[src/rtl/stream_pkg.sv]
// Shared definitions for stream width converters: FSM state encoding and
// elaboration-time helpers for slice counts and counter widths.
package stream_pkg;

  typedef enum logic {
    ST_IDLE = 1'b0,
    ST_SEND = 1'b1
  } state_t;

  function automatic int clog2(input int value);
    int result;
    int rem;
    result = 0;
    rem = value - 1;
    while (rem > 0) begin
      result = result + 1;
      rem = rem >> 1;
    end
    return result;
  endfunction

  // Number of narrow slices per wide word; upsizers use the same relation.
  function automatic int ratio(input int wide_bits, input int narrow_bits);
    return wide_bits / narrow_bits;
  endfunction

endpackage

[src/rtl/stream_downsizer.sv]
// Splits one PAYLOAD_BITS word into RATIO flits, LSB slice first, at one flit per cycle.
// Optional last_out flag is built when STREAM_DOWNSIZER_LAST_EN is defined.
module stream_downsizer
  import stream_pkg::*;
#(
  parameter int PAYLOAD_BITS = 32,
  parameter int FLIT_BITS    = 8
) (
  input  logic                    clk,
  input  logic                    reset,
  input  logic                    val_in,
  input  logic [PAYLOAD_BITS-1:0] din,
  output logic                    ready_upward,
  output logic                    val_out,
  output logic [FLIT_BITS-1:0]    dout,
  input  logic                    ready_downward
`ifdef STREAM_DOWNSIZER_LAST_EN
  ,
  output logic                    last_out
`endif
);

  localparam int RATIO = ratio(PAYLOAD_BITS, FLIT_BITS);
  localparam int CNT_W = clog2(RATIO);
  localparam logic [CNT_W-1:0] LAST_BEAT = CNT_W'(RATIO - 1);

  if ((PAYLOAD_BITS % FLIT_BITS) != 0 || RATIO < 2) begin : g_param_check
    $error("stream_downsizer: FLIT_BITS must divide PAYLOAD_BITS with a ratio of at least 2");
  end

  state_t                  state, state_n;
  logic [PAYLOAD_BITS-1:0] data_buf, data_buf_n;
  logic [CNT_W-1:0]        cnt, cnt_n;
  logic                    last_beat;

  assign last_beat = (state == ST_SEND) && (cnt == LAST_BEAT);

  always_ff @(posedge clk) begin
    if (reset) begin
      state    <= ST_IDLE;
      data_buf <= '0;
      cnt      <= '0;
    end else begin
      state    <= state_n;
      data_buf <= data_buf_n;
      cnt      <= cnt_n;
    end
  end

  always_comb begin
    state_n    = state;
    data_buf_n = data_buf;
    cnt_n      = cnt;
    case (state)
      ST_IDLE: begin
        if (val_in) begin
          data_buf_n = din;
          cnt_n      = '0;
          state_n    = ST_SEND;
        end
      end
      ST_SEND: begin
        if (ready_downward) begin
          if (cnt != LAST_BEAT) begin
            data_buf_n = data_buf >> FLIT_BITS;
            cnt_n      = cnt + CNT_W'(1);
          end else if (val_in) begin
            // Reload on the final beat so consecutive words leave no bubble.
            data_buf_n = din;
            cnt_n      = '0;
          end else begin
            state_n = ST_IDLE;
          end
        end
      end
      default: state_n = ST_IDLE;
    endcase
  end

  // ready_upward combinationally follows ready_downward on the last beat;
  // the upstream relay station breaks that path.
  assign ready_upward = !reset && ((state == ST_IDLE) || (last_beat && ready_downward));
  assign val_out      = !reset && (state == ST_SEND);
  assign dout         = reset ? '0 : data_buf[FLIT_BITS-1:0];

`ifdef STREAM_DOWNSIZER_LAST_EN
  assign last_out = !reset && last_beat;
`endif

endmodule

[config.mk]
export PLATFORM = ihp-sg13g2
export DESIGN_NAME = stream_downsizer
export DESIGN_NICKNAME = d
export VERILOG_FILES = /design/src/rtl/stream_pkg.sv /design/src/rtl/stream_downsizer.sv
export SDC_FILE = /design/constraint.sdc
export NUM_CORES = 1
export LEC_CHECK = 0
export BUFFER_PORTS_ARGS = -buffer_cell sg13g2_buf_2
export CAP_MARGIN = 15
export CORE_ASPECT_RATIO = 0.75
export CORE_UTILIZATION = 51
export CTS_BUF_LIST = sg13g2_buf_4
export DETAILED_ROUTE_END_ITERATION = 12
export HOLD_SLACK_MARGIN = 0.03
export PLACE_DENSITY = 0.77
export SLEW_MARGIN = 20
export SYNTH_ARGS = -nofsm -noshare
export SYNTH_HDL_FRONTEND = slang
export SYNTH_SLANG_ARGS = --single-unit
export TNS_END_PERCENT = 1
[constraint.sdc]
create_clock -name clk -period 1 [get_ports clk]
set_input_delay 0.2 -clock clk [delete_from_list [all_inputs] [get_ports clk]]
set_output_delay 0.2 -clock clk [all_outputs]
set_load 0.05 [all_outputs]
==> flow_metrics.tcl, run 1 <==
set metrics [dict create \
    crit_type "reg2out" \
    cp-end-kind "output pin" \
    io_buffers 45 \
    crit_buf_inv 2 \
    post_dp_cell_area_um2 4370 \
    syn_avg_cell_area_um2 17.1 \
    dp_hpwl_mm 5.49 \
    finalHoldViolations 0 \
    synth_top_area_cell "dfrbpq_1" \
    dp_cells 309 \
    period_needed_ps 1040 \
    seq_area_um2 1720 \
    tapCellCount 0 \
    ant_nets 0 \
    synth-seq-cells 35 \
    grt_max_degree 9 \
    grtUsageTotal_pct 7.09 \
    clock_skew_ps 5.38 \
    tightest_slew_ps 159 \
    dieWidth_um 133 \
    required_ps 800 \
    use_metal3_pct 11.4 \
    dieArea_um2 14300 \
    drive_above_1_share_pct 27.0 \
    antenna_cells 0 \
    antenna_found_initial 0 \
    io_pins 46 \
    fin_crit_sh_pct 104 \
    avgViaCountPerCell 5.23 \
    nets 366 \
    path_clk_slew_ps 40 \
    grt.busiest_layer "Metal2" \
    cpMostUsedCell "buf_8" \
    finalSetupTns_ps -45.5 \
    arrival_ps 840 \
    cp_cell_sequence "buf_8 -> nand3_1 -> a21oi_2 -> buf_8" \
    whs_ps 151 \
    synth.distinct_cells 24 \
    synth_top_area_share_pct 47.1 \
    max-slew-margin-rel_pct 93.6 \
    vdd_drop_max_mv 5.17 \
    htree_num_levels 3 \
    clk_latency_ps 230 \
    gp_congestion 0.492 \
    clock.fmax_ghz 0.962 \
    pwr_density_cell_nw_per_um2 682 \
    violations "setup timing" \
    grt_pass1_wl_mm 11.4 \
    critical_path.max_stage_delay_ps 210 \
    dieHeight_um 108 \
    cts_buffers 9 \
    syn2layout_area_growth_pct 30.0 \
    startpoint_type "register" \
    row_count 18 \
    first_iter_violations 86 \
    dr.pass1.iters 4 \
    final_cells 333 \
    synth-main-ff-cell "dfrbpq_1" \
    drv_fanout 0 \
    cpLargestDelayFamily "flip-flops" \
    outcome "finished with violations" \
    syn_area_um2 3640 \
    worstHoldPathType "in2reg" \
    fp.coreArea_um2 6600 \
    via_count 1742 \
    drc 0 \
    metal4_usage_pct 0.160 \
    cts_root_buffer "buf_4" \
    rsz0062_at_grt "true" \
    start_util_pct 55.2 \
    setup_ws_ps -39.4 \
    clockBufferDepth 2 \
    routed_wirelength_mm 7.24 \
    grt_pass1_vias 1886 \
    gr-total-overflow 0 \
    drv_slew 0 \
    tritoncts "done" \
    power_leakage_uw 0.150 \
    routed_wire_length_per_instance_um 21.7 \
    global_route.usage.metal2_pct 17.5 \
    fill_cells 300 \
    multi_input_area_um2 1470 \
    numClockSinks 35 \
    yosys_warnings 1 \
    cap_violations 0 \
    synthCells 213 \
    synthTopCellsByArea "dfrbpq_1 47%, a221oi_1 9.6%, mux2_1 6.5%" \
    crit_slowest_cell "dfrbpq_2" \
    critPathMaxFanout 2 \
    seq_area_frac_synth_pct 47.1 \
    setup_viol_count_final 2 \
    fin_area_um2 4730 \
]
## metal layers
layer,share of wire [%],wire [um],vias up
Metal1,-,-,968
Metal3,44,3180,36
Metal2,53,3840,738
Metal4,3.0,216,0
Metal5,0,0,-
## area by class of cell
class / count / share of cell area, %
inverter: 26 / 2.99
multi-input combinational: 131 / 31.0
clock inverter: 5 / 0.575
sequential: 35 / 36.4
tie: 35 / 5.37
clock buffer: 9 / 2.76
timing repair buffer: 92 / 20.9
## cells in the mapped netlist, types with 4 or more instances
library cell	number
nand3b_1	9
buf_8	4
a21oi_1	11
nand2_1	10
o21ai_1	11
a221oi_1	24
dfrbpq_1	35
buf_1	8
mux2_1	13
mux2_2	4
nor2_1	26
nand3_1	9
nand2b_1	9
inv_1	26
## worst paths after layout
check | startpoint | to | slack [ps] | cells past startpoint
setup reg to reg | cnt[0] | data_buf[11] | -10 | 5
hold / removal | din[31] | data_buf[31] | 150 | 3
hold reg to reg | data_buf[31] | data_buf[31] | 290 | 2
setup / recovery | cnt[0] | ready_upward | -40 | 4
## logic make-up (layout without fill, tap and decap cells)
kind of cell | Yosys count | after routing | synth area share [%]
simple gates | 67 | 67 | 15.9
compound gates | 47 | 47 | 15.4
flops | 35 | 35 | 47.1
buf+inv | 46 | 132 | 12.8
other cells | 1 | 35 | 0.199
mux | 17 | 17 | 8.67
## sequential cells by signal, indices dropped and copies added (netlist names)
name,flops
data_buf,32
cnt,2
state,1
## metrics by stage
step / utilization [%] / power (uW) / setup WS [ps]
after floorplan: - / 2380 / 39.6
after global placement: 66.3 / 2500 / -47.8
after detailed placement: 66.3 / 2510 / -72.7
after CTS: 70.3 / 3200 / -22.7
after global routing: 71.7 / 3350 / -96.7
final: 71.7 / 3230 / -39.4
## where the power goes
part | internal (uW) | switching [uW] | total [uW]
combinational | 244 | 255 | 499
clock | 344 | 344 | 688
sequential | 2020 | 19.4 | 2040
## cell usage in the layout, fill, tap and decap left out, drive strengths merged
master	Yosys	routed
nor2b	1	1
dfrbpq	35	35
nand3	9	9
a221oi	24	24
nand2	11	11
inv	26	31
and2	2	2
a21oi	11	11
o21ai	11	11
mux2	17	17
a22oi	1	1
nor2	26	26
nand2b	9	9
tiehi	1	35
buf	18	101
nand3b	9	9
## timing repair
item | CTS | global route
hold buffers | 0 | 0
setup buffers | 7 | 3
gates resized for setup | 12 | 16
endpoints found under the setup margin | 22 | 32
pin swaps | 3 | 25
## worst reg2reg max path, stage delays in order, from the launching register on
cell	delay, ps
dfrbpq_2	210
nand2_2	60
and2_2	170
buf_2	130
mux2_1	170
a221oi_1	130
(Power assumes the default switching activity.)
==> run 2, diff against run 1 <==
- ABC_AREA: unset -> 1
- CORE_UTILIZATION: 51 -> 53
- PLACE_DENSITY: 0.77 -> 0.78
==> flow_metrics.tcl, run 2 <==
set metrics [dict create \
    vdd_drop_max_mv 8.85 \
    drive_above_1_share_pct 30.7 \
    synth_commonest_cells "106 x nand2_1, 41 x nor2_2, 35 x dfrbpq_1" \
    critPathMaxFanout 2 \
    io_pins 46 \
    synth_top_area_share_pct 39.0 \
    tritoncts "done" \
    outcome "finished with violations" \
    dr.pass1.iters 4 \
    required_ps 800 \
    rsz0062_at_grt "true" \
    crit_type "reg2out" \
    first_iter_violations 109 \
    routed_wire_length_per_instance_um 18.7 \
    ant_nets 0 \
    p_switching_uw 878 \
    tightest_slew_ps 168 \
    worstHoldPathType "in2reg" \
    metal4WireLength_um 204 \
    finalHoldViolations 0 \
    clock.fmax_ghz 0.973 \
    p_int_uw 2790 \
    dp_hpwl_mm 6.78 \
    rr_worst_depth 8 \
    grt_max_degree 9 \
    wirelength_metal2_mm 5.00 \
    setup_ws_ps -27.5 \
    yosysMostFrequentCell "nand2_1" \
    path_clk_slew_ps 40 \
    grtUsageTotal_pct 7.84 \
    max-slew-margin-rel_pct 93.3 \
    clk_latency_ps 230 \
    nets 505 \
    startpoint_type "register" \
    crit_start "cnt[1]" \
    seq_area_um2 1720 \
    whs_ps 139 \
    antenna_cells 0 \
    period_needed_ps 1030 \
    routed_wirelength_mm 8.83 \
    p_comb_share_pct 23.8 \
    fp.coreArea_um2 7910 \
    syn2layout_area_growth_pct 28.3 \
    yosys_warnings 1 \
    cts_buffers 9 \
    pwr_density_cell_nw_per_um2 650 \
    tapCellCount 0 \
    dieHeight_um 114 \
    synthCells 342 \
    finalSetupTns_ps -32.1 \
    synth-seq-cells 35 \
    dieArea_um2 16000 \
    r2r-start "state" \
    r2r_end "data_buf[13]" \
    grt_pass1_vias 2378 \
    dieWidth_um 140 \
    clkPwrFrac_pct 18.8 \
    synthTopCellsByArea "dfrbpq_1 39%, nand2_1 17%, nor2_2 10%" \
    grt_pass1_wl_mm 13.9 \
    clock_skew_ps 6.12 \
    arrival_ps 830 \
    r2r_setup_slack_ps 0 \
    setup_viol_count_final 3 \
    power_leakage_uw 0.169 \
    cp-end-kind "output pin" \
    cts_root_buffer "buf_4" \
    gr-total-overflow 0 \
    switching_share_pct 23.9 \
    layout_commonest_cell "nand2_1" \
    reg_top3 "data_buf (32), cnt (2), state (1)" \
    synth.distinct_cells 21 \
    synth-main-ff-cell "dfrbpq_1" \
    wl_metal3_mm 3.62 \
    top_register "data_buf" \
    antenna_found_initial 0 \
    via_count 2369 \
    largest_register_ff_count 32 \
    power_frac_seq_pct 57.3 \
    io_buffers 45 \
    numClockSinks 35 \
    multi_input_area_um2 2260 \
    clockBufferDepth 2 \
    synth_top_area_cell "dfrbpq_1" \
    whs_path_depth 3 \
    gp_congestion 0.499 \
    drv_fanout 0 \
    avgViaCountPerCell 5.02 \
    cap_violations 0 \
    violations "setup timing" \
    min_from "din[30]" \
    row_count 20 \
    syn_avg_cell_area_um2 12.9 \
    seq_area_frac_synth_pct 39.0 \
    final_cell_mix "105 x nand2_1, 59 x buf_2, 42 x nor2_2, 35 x tiehi" \
    whs_endpoint "data_buf[30]" \
    drc 0 \
    fin_crit_sh_pct 103 \
    syn_area_um2 4400 \
    htree_num_levels 3 \
    start_util_pct 55.6 \
    fill_cells 425 \
    drv_slew 0 \
]
==> run 2: changes by cell type in the layout (fill, tap and decap cells not counted), moves of 8 or more <==
cell | previous run | this run
nand2_1 | 9 | 105
nor2_2 | 1 | 42
a221oi_1 | 24 | 0
nand3_1 | 9 | 26
nand3b_1 | 9 | 24
mux2_1 | 13 | 0
a21oi_1 | 10 | 2
buf_2 | 51 | 59
==> run 2: logic make-up (layout without fill, tap and decap cells) <==
kind of cell / count (synthesis) / count (layout) / share of synthesized area, %
buf+inv: 52 / 148 / 9.69
simple gates: 235 / 235 / 47.1
flops: 35 / 35 / 39.0
compound gates: 19 / 19 / 4.12
other cells: 1 / 35 / 0.165
==> run 2: repair_timing <==
action	4_1_cts	5_1_grt
gates resized for setup	5	17
setup buffers	9	1
hold buffers	0	0
pin swaps	2	1
cloned	0	0
endpoints found under the setup margin	2	26
==> run 2: worst max-delay path by stage <==
stage | to | slack [ps]
after floorplan | ready_upward | 60
after global placement | data_buf[8] | 50
after detailed placement | data_buf[20] | 20
after CTS | ready_upward | -30
after global routing | ready_upward | -80
final | ready_upward | -30
==> run 2: area by class of cell <==
| cell class | count | share of cell area (%) |
|---|---|---|
| Sequential cell | 35 | 30.5 |
| Clock inverter | 5 | 0.482 |
| Tie cell | 35 | 4.50 |
| Timing Repair Buffer | 101 | 18.8 |
| Multi-Input combinational cell | 254 | 40.0 |
| Inverter | 33 | 3.44 |
| Clock buffer | 9 | 2.31 |
==> run 2: power by group through the flow <==
stage / Clock (uW) / Sequential, uW / Combinational [uW]
floorplan: 0 / 2110 / 576
global placement: 0 / 2120 / 792
detailed placement: 0 / 2130 / 814
CTS: 701 / 2110 / 839
global route: 768 / 2110 / 964
finish: 692 / 2110 / 874
==> run 2: worst max-delay path, cell delays in order (launching register included) <==
cell and delay, ps:
dfrbpq_2 200, inv_2 40, nand2_2 40, nand2_2 60
nor2_2 70, nand2_2 70, inv_2 40, buf_8 80
==> run 2: layer usage <==
layer,track usage (%),up-vias,part of all wire [%]
Metal1,-,1309,-
Metal5,0,-,0.091
Metal2,21.3,998,57
Metal4,0,4,2.3
Metal3,11.5,58,41
==> run 2: stage by stage <==
stage | std cells | utilization (%) | power [uW] | worst slack, ps | area [um2]
after floorplan | 376 | - | 2690 | 57.0 | 4650
after global placement | 448 | 67.4 | 2910 | 49.0 | 5330
after detailed placement | 448 | 67.4 | 2940 | 20.2 | 5330
after CTS | 471 | 70.5 | 3640 | -28.5 | 5580
after global routing | 472 | 71.4 | 3840 | -83.1 | 5650
final | 472 | 71.4 | 3670 | -27.5 | 5650
==> run 3, diff against run 2 <==
- SETUP_SLACK_MARGIN: unset -> 0.05
==> flow_metrics.tcl, run 3 (synthesis results as in run 2) <==
set metrics [dict create \
    outcome "finished with violations" \
    violations "setup timing" \
    row_count 20 \
    syn2layout_area_growth_pct 29.1 \
    gp_congestion 0.499 \
    startpoint_type "register" \
    nets 505 \
    reg_top3 "data_buf (32), cnt (2), state (1)" \
    wirelength_metal2_mm 4.92 \
    use_metal3_pct 11.6 \
    path_clk_slew_ps 40 \
    avgViaCountPerCell 5.03 \
    wl_metal3_mm 3.59 \
    io_buffers 45 \
    metal4WireLength_um 312 \
    global_route.usage.metal2_pct 22.0 \
    final_cells 472 \
    via_count 2373 \
    cap_violations 0 \
    antenna_cells 0 \
    dr.pass1.iters 4 \
    dieWidth_um 140 \
    required_ps 800 \
    fp.coreArea_um2 7910 \
    arrival_ps 830 \
    routed_wire_length_per_instance_um 18.8 \
    drive_above_1_share_pct 30.9 \
    cts_root_buffer "buf_4" \
    ant_nets 0 \
    routed_wirelength_mm 8.85 \
    drc 0 \
    clockBufferDepth 2 \
    cp-end-kind "output pin" \
    dp_cells 448 \
    power_leakage_uw 0.169 \
    io_pins 46 \
    tapCellCount 0 \
    grt_pass1_wl_mm 14.1 \
    critPathMaxFanout 2 \
    setup_viol_count_final 3 \
    antenna_found_initial 0 \
    finalHoldViolations 0 \
    dieArea_um2 16000 \
    tritoncts "done" \
    gr-total-overflow 0 \
    postCtsHoldBufs 0 \
    final_cell_mix "105 x nand2_1, 59 x buf_2, 42 x nor2_2, 35 x tiehi" \
    pwr_density_cell_nw_per_um2 649 \
    fill_cells 420 \
    vdd_drop_max_mv 8.86 \
    cts_buffers 9 \
    rsz0062_at_grt "true" \
    dieHeight_um 114 \
    grt_pass1_vias 2385 \
    max-slew-margin-rel_pct 93.0 \
    numClockSinks 35 \
    setup_ws_ps -25.9 \
    whs_ps 140 \
    finalSetupTns_ps -48.1 \
    first_iter_violations 125 \
    finalPower_uw 3690 \
    crit_type "reg2out" \
    clock_skew_ps 5.39 \
    utilization_pct 71.8 \
    worstHoldPathType "in2reg" \
    grtUsageTotal_pct 8.00 \
    clk_latency_ps 230 \
    start_util_pct 55.6 \
    clock.fmax_ghz 0.975 \
    layout_commonest_cell "nand2_1" \
    htree_num_levels 3 \
    fin_crit_sh_pct 103 \
    metal4_usage_pct 0 \
    grt.busiest_layer "Metal2" \
    dp_hpwl_mm 6.78 \
    top_register "data_buf" \
    drv_fanout 0 \
    largest_register_ff_count 32 \
    drv_slew 0 \
    grt_max_degree 9 \
    tightest_slew_ps 175 \
    period_needed_ps 1030 \
]
==> run 3: worst max-delay path, cell delays in order, from the launching register on <==
cell and delay, ps:
dfrbpq_2 200, inv_2 40, nand2_2 40, nand2_2 60, nor2_2 70, nand2_2 70, inv_2 40, buf_8 80
==> run 3: final timing paths <==
| check | from | endpoint | slack, ps | depth (start not counted) |
|---|---|---|---|---|
| worst max-delay path | cnt[1] | ready_upward | -30 | 7 |
| worst min-delay path | din[30] | data_buf[30] | 140 | 3 |
| worst max register to register | state | data_buf[13] | -10 | 8 |
| worst min register to register | data_buf[24] | data_buf[24] | 310 | 2 |
==> run 3: what timing repair did <==
action / CTS / global route
resized for setup: 20 / 7
pin swaps: 3 / 1
gates cloned: 0 / 0
setup buffers: 9 / 1
hold endpoints to repair: 0 / 0
setup endpoints to repair: 28 / 30
==> run 3: metal layers <==
layer	vias to the layer above	share of wire, %
Metal5	-	0.21
Metal4	7	3.5
Metal3	74	41
Metal2	984	56
Metal1	1308	-
==> run 3: stage by stage <==
step / worst slack (ps) / cell area, um2
after floorplan: 57.0 / 4650
after global placement: 49.0 / 5330
after detailed placement: 20.2 / 5330
after CTS: -28.5 / 5640
after global routing: -83.2 / 5680
final: -25.9 / 5680
==> run 3: cell type report <==
type | count | area [um2] | share of cell area [%]
inverter | 33 | 194 | 3.42
sequential | 35 | 1720 | 30.3
clock buffer | 9 | 131 | 2.30
tie | 35 | 254 | 4.47
multi-input combinational | 254 | 2260 | 39.8
timing repair buffer | 101 | 1100 | 19.3
clock inverter | 5 | 27.2 | 0.479
==> run 3: where the power goes <==
part           switching (uW)  internal [uW]
combinational             490            401
clock                     347            344
sequential               40.6           2060
